$ cat src/rtl/fsm_result_collector.sv
// fsm_result_collector
// Reassembles the nibble-serial result beats of the FSM datapath into one N-bit word,
// least-significant beat first, and presents it on a single-entry valid/ready buffer.
//
// Ports:
//   clk        - clock, rising edge
//   rst        - synchronous active-high reset, priority over everything
//   nib_valid  - beat valid (FSM output-valid flag)
//   nib_data   - beat payload, N_width bits
//   word_ready - downstream accepts word_data this cycle
//   err_clr    - clears the sticky frame_err and overflow flags
//   word_valid - word_data holds an unconsumed word
//   word_data  - reassembled word
//   frame_err  - sticky: a frame ended early
//   overflow   - sticky: a completed word was dropped because the buffer was full
//   busy       - a frame is partially collected
//   frame_cnt  - words loaded into the output buffer, wraps at 255
module fsm_result_collector #(
  parameter int unsigned N       = 32,
  parameter int unsigned N_width = 4
) (
  input  logic               clk,
  input  logic               rst,
  input  logic               nib_valid,
  input  logic [N_width-1:0] nib_data,
  input  logic               word_ready,
  input  logic               err_clr,
  output logic               word_valid,
  output logic [N-1:0]       word_data,
  output logic               frame_err,
  output logic               overflow,
  output logic               busy,
  output logic [7:0]         frame_cnt
);

  localparam int unsigned BEATS = N / N_width;
  localparam int unsigned CntW  = (BEATS > 1) ? $clog2(BEATS) : 1;

  typedef enum logic [0:0] {StIdle, StCollect} state_e;

  state_e            state_q, state_d;
  logic [CntW-1:0]   beat_q, beat_d;
  logic [N-1:0]      asm_q, asm_d;
  logic [N-1:0]      word_q, word_d;
  logic              wvalid_q, wvalid_d;
  logic              ferr_q, ferr_d;
  logic              ovf_q, ovf_d;
  logic [7:0]        cnt_q, cnt_d;

  logic              complete;
  logic              trunc;
  logic [N-1:0]      done_word;

  // Assembly FSM
  always_comb begin
    state_d   = state_q;
    beat_d    = beat_q;
    asm_d     = asm_q;
    complete  = 1'b0;
    trunc     = 1'b0;
    done_word = '0;
    unique case (state_q)
      StIdle: begin
        if (nib_valid) begin
          asm_d = N'(nib_data);
          if (BEATS == 1) begin
            complete  = 1'b1;
            done_word = asm_d;
            asm_d     = '0;
          end else begin
            beat_d  = CntW'(1);
            state_d = StCollect;
          end
        end
      end
      StCollect: begin
        if (nib_valid) begin
          asm_d[int'(beat_q)*N_width +: N_width] = nib_data;
          if (beat_q == CntW'(BEATS - 1)) begin
            complete  = 1'b1;
            done_word = asm_d;
            beat_d    = '0;
            state_d   = StIdle;
          end else begin
            beat_d = beat_q + CntW'(1);
          end
        end else begin
          // Frame ended early: drop the partial word.
          trunc   = 1'b1;
          asm_d   = '0;
          beat_d  = '0;
          state_d = StIdle;
        end
      end
      default: state_d = StIdle;
    endcase
  end

  // Output buffer and flags; a new error event wins over err_clr.
  always_comb begin
    word_d   = word_q;
    wvalid_d = wvalid_q;
    cnt_d    = cnt_q;
    ovf_d    = ovf_q & ~err_clr;
    ferr_d   = (ferr_q & ~err_clr) | trunc;
    if (complete) begin
      if (!wvalid_q || word_ready) begin
        word_d   = done_word;
        wvalid_d = 1'b1;
        cnt_d    = cnt_q + 8'd1;
      end else begin
        ovf_d = 1'b1;
      end
    end else if (wvalid_q && word_ready) begin
      wvalid_d = 1'b0;
    end
  end

  always_ff @(posedge clk) begin
    if (rst) begin
      state_q  <= StIdle;
      beat_q   <= '0;
      asm_q    <= '0;
      word_q   <= '0;
      wvalid_q <= 1'b0;
      ferr_q   <= 1'b0;
      ovf_q    <= 1'b0;
      cnt_q    <= '0;
    end else begin
      state_q  <= state_d;
      beat_q   <= beat_d;
      asm_q    <= asm_d;
      word_q   <= word_d;
      wvalid_q <= wvalid_d;
      ferr_q   <= ferr_d;
      ovf_q    <= ovf_d;
      cnt_q    <= cnt_d;
    end
  end

  assign word_valid = wvalid_q;
  assign word_data  = word_q;
  assign frame_err  = ferr_q;
  assign overflow   = ovf_q;
  assign busy       = (state_q == StCollect);
  assign frame_cnt  = cnt_q;

endmodule

$ cat config.mk
export PLATFORM = ihp-sg13g2
export DESIGN_NAME = fsm_result_collector
export DESIGN_NICKNAME = d
export VERILOG_FILES = /design/src/rtl/fsm_result_collector.sv
export SDC_FILE = /design/constraint.sdc
export NUM_CORES = 1
export LEC_CHECK = 0
export ABC_AREA = 1
export BUFFER_PORTS_ARGS = -buffer_cell sg13g2_buf_2
export CORE_UTILIZATION = 55
export DETAILED_ROUTE_END_ITERATION = 10
export MAX_ROUTING_LAYER = Metal4
export PLACE_DENSITY = 0.9
export SKIP_CTS_REPAIR_TIMING = 1
export SYNTH_ARGS = -nofsm -noshare
export SYNTH_HDL_FRONTEND = slang
export SYNTH_SLANG_ARGS = --single-unit
$ cat constraint.sdc
create_clock -name clk -period 3.25 [get_ports clk]
set_input_delay 0.4875 -clock clk [delete_from_list [all_inputs] [get_ports clk]]
set_output_delay 0.4875 -clock clk [all_outputs]
set_load 0.05 [all_outputs]
# After elaboration in Yosys (flattened, before gate mapping)
# Index checks and enable logic that the tools add are counted.
[totals] out_inout_bits=44 ff_bits=79 wordCells=52
[op_classes] bitwise_logic=5 n_eq_ne=3 n_reduce_logical=6 n_mux=25 shifts=2 addsub=3
[ops] op="32-bit two-way mux" n=5
[ops] op="32-bit case mux with 2 select lines" n=1
[ops] op="5-bit negator with 34-bit output" n=1
[ops] op="4-bit by 34-bit variable shift with 32-bit output (first input constant)" n=1
[ops] op="4-bit by 34-bit indexed part select with 32-bit output" n=1
[ops] op="32-bit bitwise mux" n=1
[ops] op="1-bit two-way mux" n=13
[ops] op="3-bit two-way mux" n=3
[ops] op="8-bit by 1-bit adder with 8-bit output (second input constant)" n=1
[ops] op="3-bit case mux with 2 select lines" n=1
[ops] op="2-bit AND reduction" n=2
[ops] op="3-bit by 1-bit adder with 3-bit output (second input constant)" n=1
[ops] op="3-bit equality test (second input constant)" n=1
[ops] op="1-bit AND" n=2
[ops] op="2-bit by 1-bit inequality test with 1-bit output (second input constant)" n=1
[ops] op="2-bit inequality test (second input constant)" n=1
[ops] op="1-bit inverter" n=2
[ops] op="1-bit case mux with 2 select lines" n=1
[ops] op="2-bit nonzero test" n=1
[ops] op="1-bit logical AND" n=1
[ops] op="1-bit zero test" n=1
[ops] op="1-bit logical OR" n=1
[ops] op="1-bit bitwise OR" n=1

# Depth between registers and ports, before layout
# Gate-level depths: netlist of run 1.
[logic_depth] depth_word=6 depth_mapped=9

# Worst setup path after synthesis of run 1
# OpenSTA, ideal clock, no wires.
[synth_path] path_type="input-to-reg" from="input nib_valid" to="register cnt_q[7], in the netlist frame_cnt[7]" cell_stages=8 required_ns=3.129 arrival_ns=1.158 slack_ns=1.971 n_path_buf=1 setup_time_ns=0.121 cell_sequence="nand2_2 inv_4 nand3_1 buf_4 nor3_2 nand2_2 nand2b_1 nor2b_1"
[synth_via] elab_chain_cells=3
[synth_rtl] item="start, declared" line_no="24" text="input logic nib_valid,"
[synth_rtl] item="1-bit two-way mux" line_no="77" text="if (nib_valid) begin"
[synth_rtl] item="1-bit two-way mux" line_no="62" text="unique case (state_q)"
[synth_rtl] item="2-bit AND reduction (no source line)"
[synth_rtl] item="end signal, assigned" line_no="137" text="cnt_q <= cnt_d;"
[synth_rtl] item="end, declared" line_no="48" text="logic [7:0] cnt_q, cnt_d;"
# Every way passes these cells.
# A chain may end at the register's enable or synchronous reset.

# Worst setup path after layout of run 1
[layout_path] from="register beat_q[0]" to="register word_q[24], in the netlist word_data[24]"
[layout_via] elab_chain_cells=6
[layout_rtl] item="start, declared" line_no="42" text="logic [CntW-1:0] beat_q, beat_d;"
[layout_rtl] item="start signal, assigned" line_no="131" text="beat_q <= beat_d;"
[layout_rtl] item="5-bit negator with 34-bit output" line_no="78" text="asm_d[int'(beat_q)*N_width +: N_width] = nib_data;"
[layout_rtl] item="4-bit by 34-bit indexed part select with 32-bit output or 4-bit by 34-bit variable shift with 32-bit output (tied branches)" line_no="78"
[layout_rtl] item="32-bit bitwise mux" line_no="78"
[layout_rtl] item="32-bit two-way mux" line_no="79" text="if (beat_q == CntW'(BEATS - 1)) begin"
[layout_rtl] item="32-bit two-way mux" line_no="77"
[layout_rtl] item="32-bit two-way mux" line_no="62"
[layout_rtl] item="end signal, assigned" line_no="133" text="word_q <= word_d;"
[layout_rtl] item="end, declared" line_no="44" text="logic [N-1:0] word_q, word_d;"
# Parallel ways exist; a longest one is shown, timed or not.

==> results of run 1 <==
==> state kept, by name (all words and copies together), names as in the netlist <==
register / count
frame_err: 1
word_valid: 1
busy: 1
word_data: 32
overflow: 1
beat_q: 3
asm_q: 28
frame_cnt: 8
==> how the worst max path moves through the flow <==
stage / slack, ns / endpoint / start
after global routing: 1.10 / word_data[24] / beat_q[0]
final: 1.30 / word_data[24] / beat_q[0]
after global placement: 1.33 / word_data[14] / nib_valid
after detailed placement: 1.22 / word_data[25] / nib_valid
after CTS: 1.33 / word_data[24] / beat_q[0]
after floorplan: 1.97 / frame_cnt[7] / nib_valid
==> final cells by class <==
cell class,count,share of cell area (%)
tie,75,6.954
inverter,29,2.156
clock inverter,5,0.3477
timing repair buffer,80,8.623
clock buffer,17,5.007
sequential,75,46.94
multi-input combinational,276,29.97
==> per-layer routing <==
metal / up-vias / track usage (%) / wire length (microns)
Metal1: 1623 / - / -
Metal2: 1439 / 24.37 / 6699
Metal3: 98 / 12.35 / 4923
Metal4: 0 / 0 / 624
Metal5: - / - / 0
==> per-stage QoR <==
step	hold slack [ns]	std cells	cell area, sq um	setup WS [ns]
CTS	0.2908	557	7827	1.327
global route	0.2974	557	7827	1.104
floorplan	0.2834	475	6911	1.972
global placement	0.2749	535	7408	1.328
finish	0.2885	557	7827	1.300
detailed placement	0.2805	535	7408	1.218
==> cells by family after synthesis <==
| logic type | share of synthesized area (%) |
|---|---|
| flops | 57.64 |
| buf+inv | 5.437 |
| other cells | 0.1139 |
| simple gates | 19.47 |
| compound gates | 17.34 |
==> worst reg2reg max path, delay by kind of cell (launching register included) <==
family / cells / stage delay (ns)
and+or+nand+nor: 3 / 0.73
buffers and inverters: 4 / 0.68
AOI/OAI and AO/OA: 2 / 0.16
DFF: 1 / 0.24
==> power groups by stage <==
stage	Combinational [mW]	Sequential (mW)	Clock, mW
after floorplan	0.0404	1.27	0
after global placement	0.0585	1.27	0
after detailed placement	0.0599	1.27	0
after CTS	0.0603	1.26	0.624
after global routing	0.0711	1.26	0.663
final	0.0626	1.26	0.617
==> placed cells by master, fill, tap and decap left out <==
master	netlist	final
a21oi_1	78	78
a221oi_1	1	1
o21ai_1	41	41
nor2b_1	4	4
nor2_2	1	1
nor3_1	16	16
nand2_1	68	68
tiehi	1	75
buf_1	13	28
nand3b_1	2	2
inv_1	27	32
nor3_2	1	1
dfrbpq_1	75	75
nand2b_1	9	9
nand2_2	2	2
and2_1	11	11
buf_4	1	1
a22oi_1	1	1
buf_8	1	16
nor2_1	34	34
buf_2	5	52
inv_4	2	2
nand3_1	7	7
==> summary.txt, run 1 <==
Avg Cell Area, Syn = 15.90 sq um
Power Total = 1.937 mW
GPL Wtd Cong = 0.6031
Worst skew pair latency = 0.33 ns
CP endpoint kind = register
Max Transition Viols Final = 0
Reg2reg end = word_data[24]
Register area share after synthesis = 57.64%
Switching Fraction = 15.13%
Starting DRT DRC Count = 245
Final hold vios = 0
Layout cell share with drive strength beyond 1 = 13.46%
Drc violations = 0
Root Buffer = buf_4
Initial Util = 56.26%
Cell Area, Synth = 0.006374 sq mm
Sequential share of power = 64.9%
Layout filler cell count = 534
Crit Path Class = register to register
Area Overhead vs Synth = 22.80%
Hold endpoint = word_data[3]
Num tapcells = 0
Clk slew on worst S/H paths = 0.03 ns
Cell mode on critical path = buf_1
Max-fanout violation count = 1
Area of the multi-input gates = 0.002346 sq mm
Avg Vias per Cell = 5.673
Hold depth = 2
WL per Instance = 21.99 microns
Crit path required time = 3.45 ns
Die Y-Extent = 142.7 microns
Final Skew = 0.006886 ns
CTS tree = built
Die ar. = 0.02035 sq mm
DPL Wire Length = 9364 microns
Critical Path Fanout Max = 8
Post-route ant nets = 0
First-pass DRT Iterations = 4
Hold crit path type = register to register
Net Sw Power = 0.2931 mW
Status = complete, but fails checks
Worst path slowest cell = nand3_1
DR vias = 3160
Core Region = 0.01133 sq mm
# IOs = 53
Vias in the first global route = 3200
Clock power share = 31.8%
Worst Reg-to-Reg Cells = 9
Initial antenna violation count = 0
Cell taking the most area after synthesis = dfrbpq_1
Violated checks = fanout limit
Top post-synthesis cells by area = dfrbpq_1, a21oi_1, nand2_1
Global Route Usage Sum = 12.25%
Flops & latches, synth = 75
CP cell instances = nand2_1, nor2b_1, nand3_1, inv_4, buf_1, buf_1, buf_1, o21ai_1, a21oi_1
# setup viols final = 0
Max_slew headroom = 83.67%
Count leader, synth = a21oi_1
Worst EP arrival = 2.15 ns
Worst path bufs/invs = 4
Global-route wire length before repair = 20160 microns
Period utilization = 60.01%
PortBufs = 52
WL final = 12250 microns
Power Dens Cells = 247.4 mW/mm^2
FF-to-FF Start = beat_q[0]
Setup TNS Final = 0 ns
Core Util, Final = 69.09%
# rows = 28
Clock Tree Buf Depth = 2
RSZ-0062 raised after global routing = no
Min Tclk post-route = 1.950 ns
Most common library cells after synthesis = a21oi_1, dfrbpq_1, nand2_1
Dominant synthesized flop cell = dfrbpq_1
Post-synthesis instance total = 401
H-tree depth = 4
Internal reg-to-reg setup slack = 1.30 ns
Worst VDD drop = 6.538 mV
Worst-Margin Slew = 0.4095 ns
Leak = 259.3 nW
Comb power frac = 3.2%
Family with the most delay on the worst path = simple AND/OR/NAND/NOR gates
Reg area = 0.003674 sq mm
Antenna cells = 0
Largest stage delay, worst path = 0.39 ns
Sink Count = 75
Max Clk Rate = 512.7 MHz
Yosys cell types = 23
Synth top area share = 57.64%
Layout net count = 563
Pint = 1.643 mW
Clock buffer count from CTS = 17
Max-Cap Viols = 0
GRT overflow = 0
Critical path depth = 9
Total of warnings raised by yosys = 1
Hold_sp = word_data[3]
Die Wd = 142.7 microns
Pin count of the biggest net entering global routing = 17
Worst setup SP type = register
Power figures use the tool's default switching activity.
==> run 2, diff against run 1 <==
==> constraint.sdc (replaced) <==
create_clock -name clk -period 2 [get_ports clk]
set_input_delay 0.3 -clock clk [delete_from_list [all_inputs] [get_ports clk]]
set_output_delay 0.3 -clock clk [all_outputs]
set_load 0.05 [all_outputs]
==> run 2 against run 1 <==
Against the previous run:
- global-route usage fell by 0.24 points
- clock power grew 62%
- highest routed layer unchanged
- the run still ends with fanout limit unresolved
- count of clock-buffer cells in the layout is the same
==> summary.txt, run 2 (synthesis results as in run 1) <==
Area Overhead vs Synth = 23.29%
Worst setup SP type = register
Sequential share of power = 64.9%
Most frequent cells in the layout = a21oi_1, dfrbpq_1, tiehi, nand2_1, buf_2
Hold crit path type = input port to register
Max_slew headroom = 84.85%
Critical Path Fanout Max = 8
Reg area = 0.003674 sq mm
Violated checks = fanout limit
# IOs = 53
Power Dens Cells = 400.8 mW/mm^2
Clock power share = 31.8%
Layout filler cell count = 541
Switching Fraction = 15.17%
Final setup margin = 0.3646 ns
Global-route wire length before repair = 19670 microns
Min Tclk post-route = 1.635 ns
CTS tree = built
Clk slew on worst S/H paths = 0.03 ns
Net Sw Power = 0.4778 mW
Antenna cells = 0
Setup TNS Final = 0 ns
Post-route ant nets = 0
Max reg flops = 32
Vias in the first global route = 3136
Max Transition Viols Final = 0
Worst VDD drop = 5.431 mV
Final Skew = 0.008298 ns
Max Clk Rate = 611.5 MHz
Initial Util = 56.26%
Layout cell share with drive strength beyond 1 = 13.55%
Core Region = 0.01133 sq mm
Status = complete, but fails checks
Comb power frac = 3.3%
Worst EP arrival = 1.84 ns
Die Wd = 142.7 microns
Pin count of the biggest net entering global routing = 17
PortBufs = 52
CP endpoint kind = register
WL final = 12310 microns
Clock Tree Buf Depth = 2
Final hold vios = 0
WL per Instance = 21.93 microns
Clock buffer count from CTS = 17
Initial antenna violation count = 0
DR vias = 3226
Crit path required time = 2.21 ns
Root Buffer = buf_4
GPL Wtd Cong = 0.6272
Global Route Usage Sum = 12.01%
Pint = 2.672 mW
Die Y-Extent = 142.7 microns
First-pass DRT Iterations = 5
Leak = 258.3 nW
Sink Count = 75
# setup viols final = 0
Die ar. = 0.02035 sq mm
Layout net count = 567
# rows = 28
DPL Wire Length = 9363 microns
Num tapcells = 0
Worst-Margin Slew = 0.3799 ns
Max-Cap Viols = 0
H-tree depth = 4
Max-fanout violation count = 1
Worst skew pair latency = 0.34 ns
Place WS = 0.4906 ns
Starting DRT DRC Count = 202
Drc violations = 0
Area of the multi-input gates = 0.002346 sq mm
Most common cell after layout, fill and taps aside = a21oi_1
RSZ-0062 raised after global routing = no
Avg Vias per Cell = 5.750
Period utilization = 81.77%
GRT overflow = 0
Crit Path Class = register to register
## run 2: cell types whose count changed in the layout (fill, tap and decap cells not counted), sizes merged
cell	delta
buf	+4
## run 2: per-layer routing
metal / GRT usage, % / wire length (microns) / share of wire (%)
Metal4: 0.1614 / 620 / 5.0
Metal2: 24.11 / 6890 / 56
Metal5: - / 0 / 0
Metal3: 11.81 / 4794 / 39
## run 2: final cells by class
cell class              instances  share of cell area (%)
clock buffers                  17                   4.987
repair buffers                 84                   8.982
tie cells                      75                   6.927
multi-input cells             276                   29.85
clock inverters                 5                  0.3463
flip-flops and latches         75                   46.76
inverters                      29                   2.147
## run 2: per-stage QoR
step	std cells	utilization (%)	total power, mW	hold slack (ns)	cell area, sq um
detailed placement	539	65.66	2.162	0.2853	7439
global placement	539	65.66	2.158	0.2753	7439
floorplan	475	-	2.131	0.2834	6911
CTS	561	69.36	3.161	0.1277	7858
finish	561	69.36	3.150	0.1408	7858
global route	561	69.36	3.234	0.1178	7858
## run 2: power groups by stage
stage,Sequential [mW],Clock [mW],Combinational (mW)
detailed placement,2.06,0,0.0983
finish,2.04,1.00,0.103
floorplan,2.07,0,0.0657
global placement,2.06,0,0.0948
CTS,2.04,1.02,0.0988
global route,2.04,1.08,0.116
## run 2: worst max-delay path: stages, from the launching register on
cell	delay, ns
dfrbpq_1	0.24
nand2_1	0.16
nor2b_1	0.16
nand3_1	0.22
buf_1	0.20
buf_1	0.17
buf_1	0.17
o21ai_1	0.14
a21oi_1	0.07
## run 2: path summary, 6_finish.rpt
| path | slack (ns) | cells past startpoint | from | endpoint |
|---|---|---|---|---|
| worst max-delay path | 0.36 | 8 | beat_q[0] | word_data[12] |
| worst min register to register | 0.29 | 2 | word_data[4] | word_data[4] |
| worst max register to register | 0.36 | 8 | beat_q[0] | word_data[12] |
| worst min-delay path | 0.14 | 2 | rst | frame_cnt[0] |
==> run 3, diff against run 2 <==
--- a/config.mk
+++ b/config.mk
@@ -7,10 +7,10 @@
 export LEC_CHECK = 0
 export ABC_AREA = 1
 export BUFFER_PORTS_ARGS = -buffer_cell sg13g2_buf_2
-export CORE_UTILIZATION = 55
+export CORE_UTILIZATION = 51
 export DETAILED_ROUTE_END_ITERATION = 10
 export MAX_ROUTING_LAYER = Metal4
-export PLACE_DENSITY = 0.9
+export PLACE_DENSITY = 0.88
 export SKIP_CTS_REPAIR_TIMING = 1
 export SYNTH_ARGS = -nofsm -noshare
 export SYNTH_HDL_FRONTEND = slang
==> constraint.sdc (replaced) <==
create_clock -name clk -period 1.35 [get_ports clk]
set_input_delay 0.2025 -clock clk [delete_from_list [all_inputs] [get_ports clk]]
set_output_delay 0.2025 -clock clk [all_outputs]
set_load 0.05 [all_outputs]
==> run 3 against run 2 <==
Against the previous run:
- the run still ends with fanout limit unresolved
- combinational power increased by 48%
- flip-flop and latch count unchanged
- register-to-register slack got worse by 0.22 ns
- clock power increased by 49%
- wire length decreased by 2.8%
- hold slack got worse by 0.090 ns
- critical path type unchanged
- largest power group unchanged
==> summary.txt, run 3 (synthesis results as in run 1) <==
DR vias = 3070
Die Y-Extent = 146.8 microns
GRT overflow = 0
Power Dens Cells = 589.2 mW/mm^2
Crit path required time = 1.56 ns
Core Region = 0.01221 sq mm
Max_slew headroom = 86.86%
Metal2 Wirelength = 6510 microns
Period utilization = 89.59%
Crit Path Class = register to register
DPL Wire Length = 9022 microns
Most common cell after layout, fill and taps aside = a21oi_1
FF-to-FF Start = beat_q[1]
Pin count of the biggest net entering global routing = 17
First-pass DRT Iterations = 4
Initial antenna violation count = 0
GPL Wtd Cong = 0.6204
Root Buffer = buf_4
Initial Util = 52.21%
Die Wd = 146.8 microns
Die ar. = 0.02155 sq mm
Post-route ant nets = 0
Metal3 WL = 4840 microns
# rows = 29
Violated checks = fanout limit
Layout filler cell count = 616
Power Total = 4.669 mW
Sink Count = 75
WL per Instance = 21.17 microns
Status = complete, but fails checks
Starting DRT DRC Count = 167
CP endpoint kind = register
# setup viols final = 0
Reg2reg end = word_data[12]
Uppermost layer routed = Metal4
Worst Reg-to-Reg Cells = 8
Min Tclk post-route = 1.209 ns
Vias in the first global route = 3080
Global Route Usage Sum = 11.10%
Drc violations = 0
Final hold vios = 0
Global-route wire length before repair = 19330 microns
Antenna cells = 0
Worst EP arrival = 1.42 ns
Num tapcells = 0
Metal4 wire len = 610 microns
Worst VDD drop = 7.100 mV
Max-Cap Viols = 0
Final Skew = 0.005147 ns
Clock Tree Buf Depth = 2
Most frequent cells in the layout = a21oi_1, dfrbpq_1, tiehi, nand2_1, buf_2
Area Overhead vs Synth = 24.31%
Worst setup SP type = register
Internal reg-to-reg setup slack = 0.14 ns
Clock buffer count from CTS = 17
Core Util, Final = 64.91%
Worst skew pair latency = 0.34 ns
RSZ-0062 raised after global routing = no
Worst hold slack = 0.05039 ns
Critical Path Fanout Max = 8
H-tree depth = 4
Avg Vias per Cell = 5.434
Leak = 304.7 nW
Hold endpoint = word_data[30]
Hold depth = 3
Hold crit path type = input port to register
Layout cell share with drive strength beyond 1 = 15.22%
Max Clk Rate = 826.8 MHz
Setup TNS Final = 0 ns
PortBufs = 52
Layout net count = 571
Clk slew on worst S/H paths = 0.03 ns
Worst-Margin Slew = 0.3294 ns
Max reg flops = 32
Hold_sp = nib_data[2]
# IOs = 53
WL final = 11960 microns
Max Transition Viols Final = 0
Max-fanout violation count = 1
CTS tree = built
==> run 3: worst max-delay path by stage <==
| stage | startpoint | cells past startpoint | endpoint | slack (ns) |
|---|---|---|---|---|
| after floorplan | busy | 9 | frame_cnt[7] | 0.09 |
| after global placement | nib_valid | 9 | word_data[13] | 0.14 |
| after detailed placement | nib_valid | 9 | word_data[12] | 0.07 |
| after CTS | beat_q[1] | 8 | word_data[12] | 0.07 |
| after global routing | beat_q[1] | 8 | frame_cnt[7] | 0.02 |
| final | beat_q[1] | 8 | word_data[12] | 0.14 |
==> run 3: report_power, final <==
group | total [mW] | internal (mW) | switching [mW]
Sequential | 3.03 | 3.02 | 0.00618
Clock | 1.49 | 0.904 | 0.586
Combinational | 0.152 | 0.0343 | 0.118
==> run 3: metrics by stage <==
step                cells  worst slack [ns]  instance area [sq um]
finish                565            0.1405                   7923
CTS                   563           0.06572                   7900
detailed placement    541           0.06878                   7481
floorplan             475           0.08900                   6911
global placement      541            0.1396                   7481
global route          565           0.01670                   7923
==> run 3: cell type report <==
| cell class | count | area (sq um) | share of cell area [%] |
|---|---|---|---|
| tie | 75 | 544.3 | 6.870 |
| multi-input combinational | 276 | 2353 | 29.70 |
| sequential | 75 | 3674 | 46.37 |
| timing repair buffer | 88 | 763.9 | 9.640 |
| clock buffer | 17 | 391.9 | 4.946 |
| clock inverter | 5 | 27.22 | 0.3435 |
| inverter | 29 | 168.7 | 2.130 |
==> run 3: worst max-delay path: stages (launching register included) <==
cell      delay [ns]
dfrbpq_1        0.23
nand2_1         0.11
nor2b_2         0.09
nand3_1         0.10
buf_2           0.14
buf_2           0.12
buf_2           0.12
o21ai_1         0.11
a21oi_1         0.05
==> run 3: layer usage <==
layer	track usage [%]	vias up
Metal5	-	-
Metal4	0.2574	0
Metal3	11.35	92
Metal2	21.62	1340
Metal1	-	1638
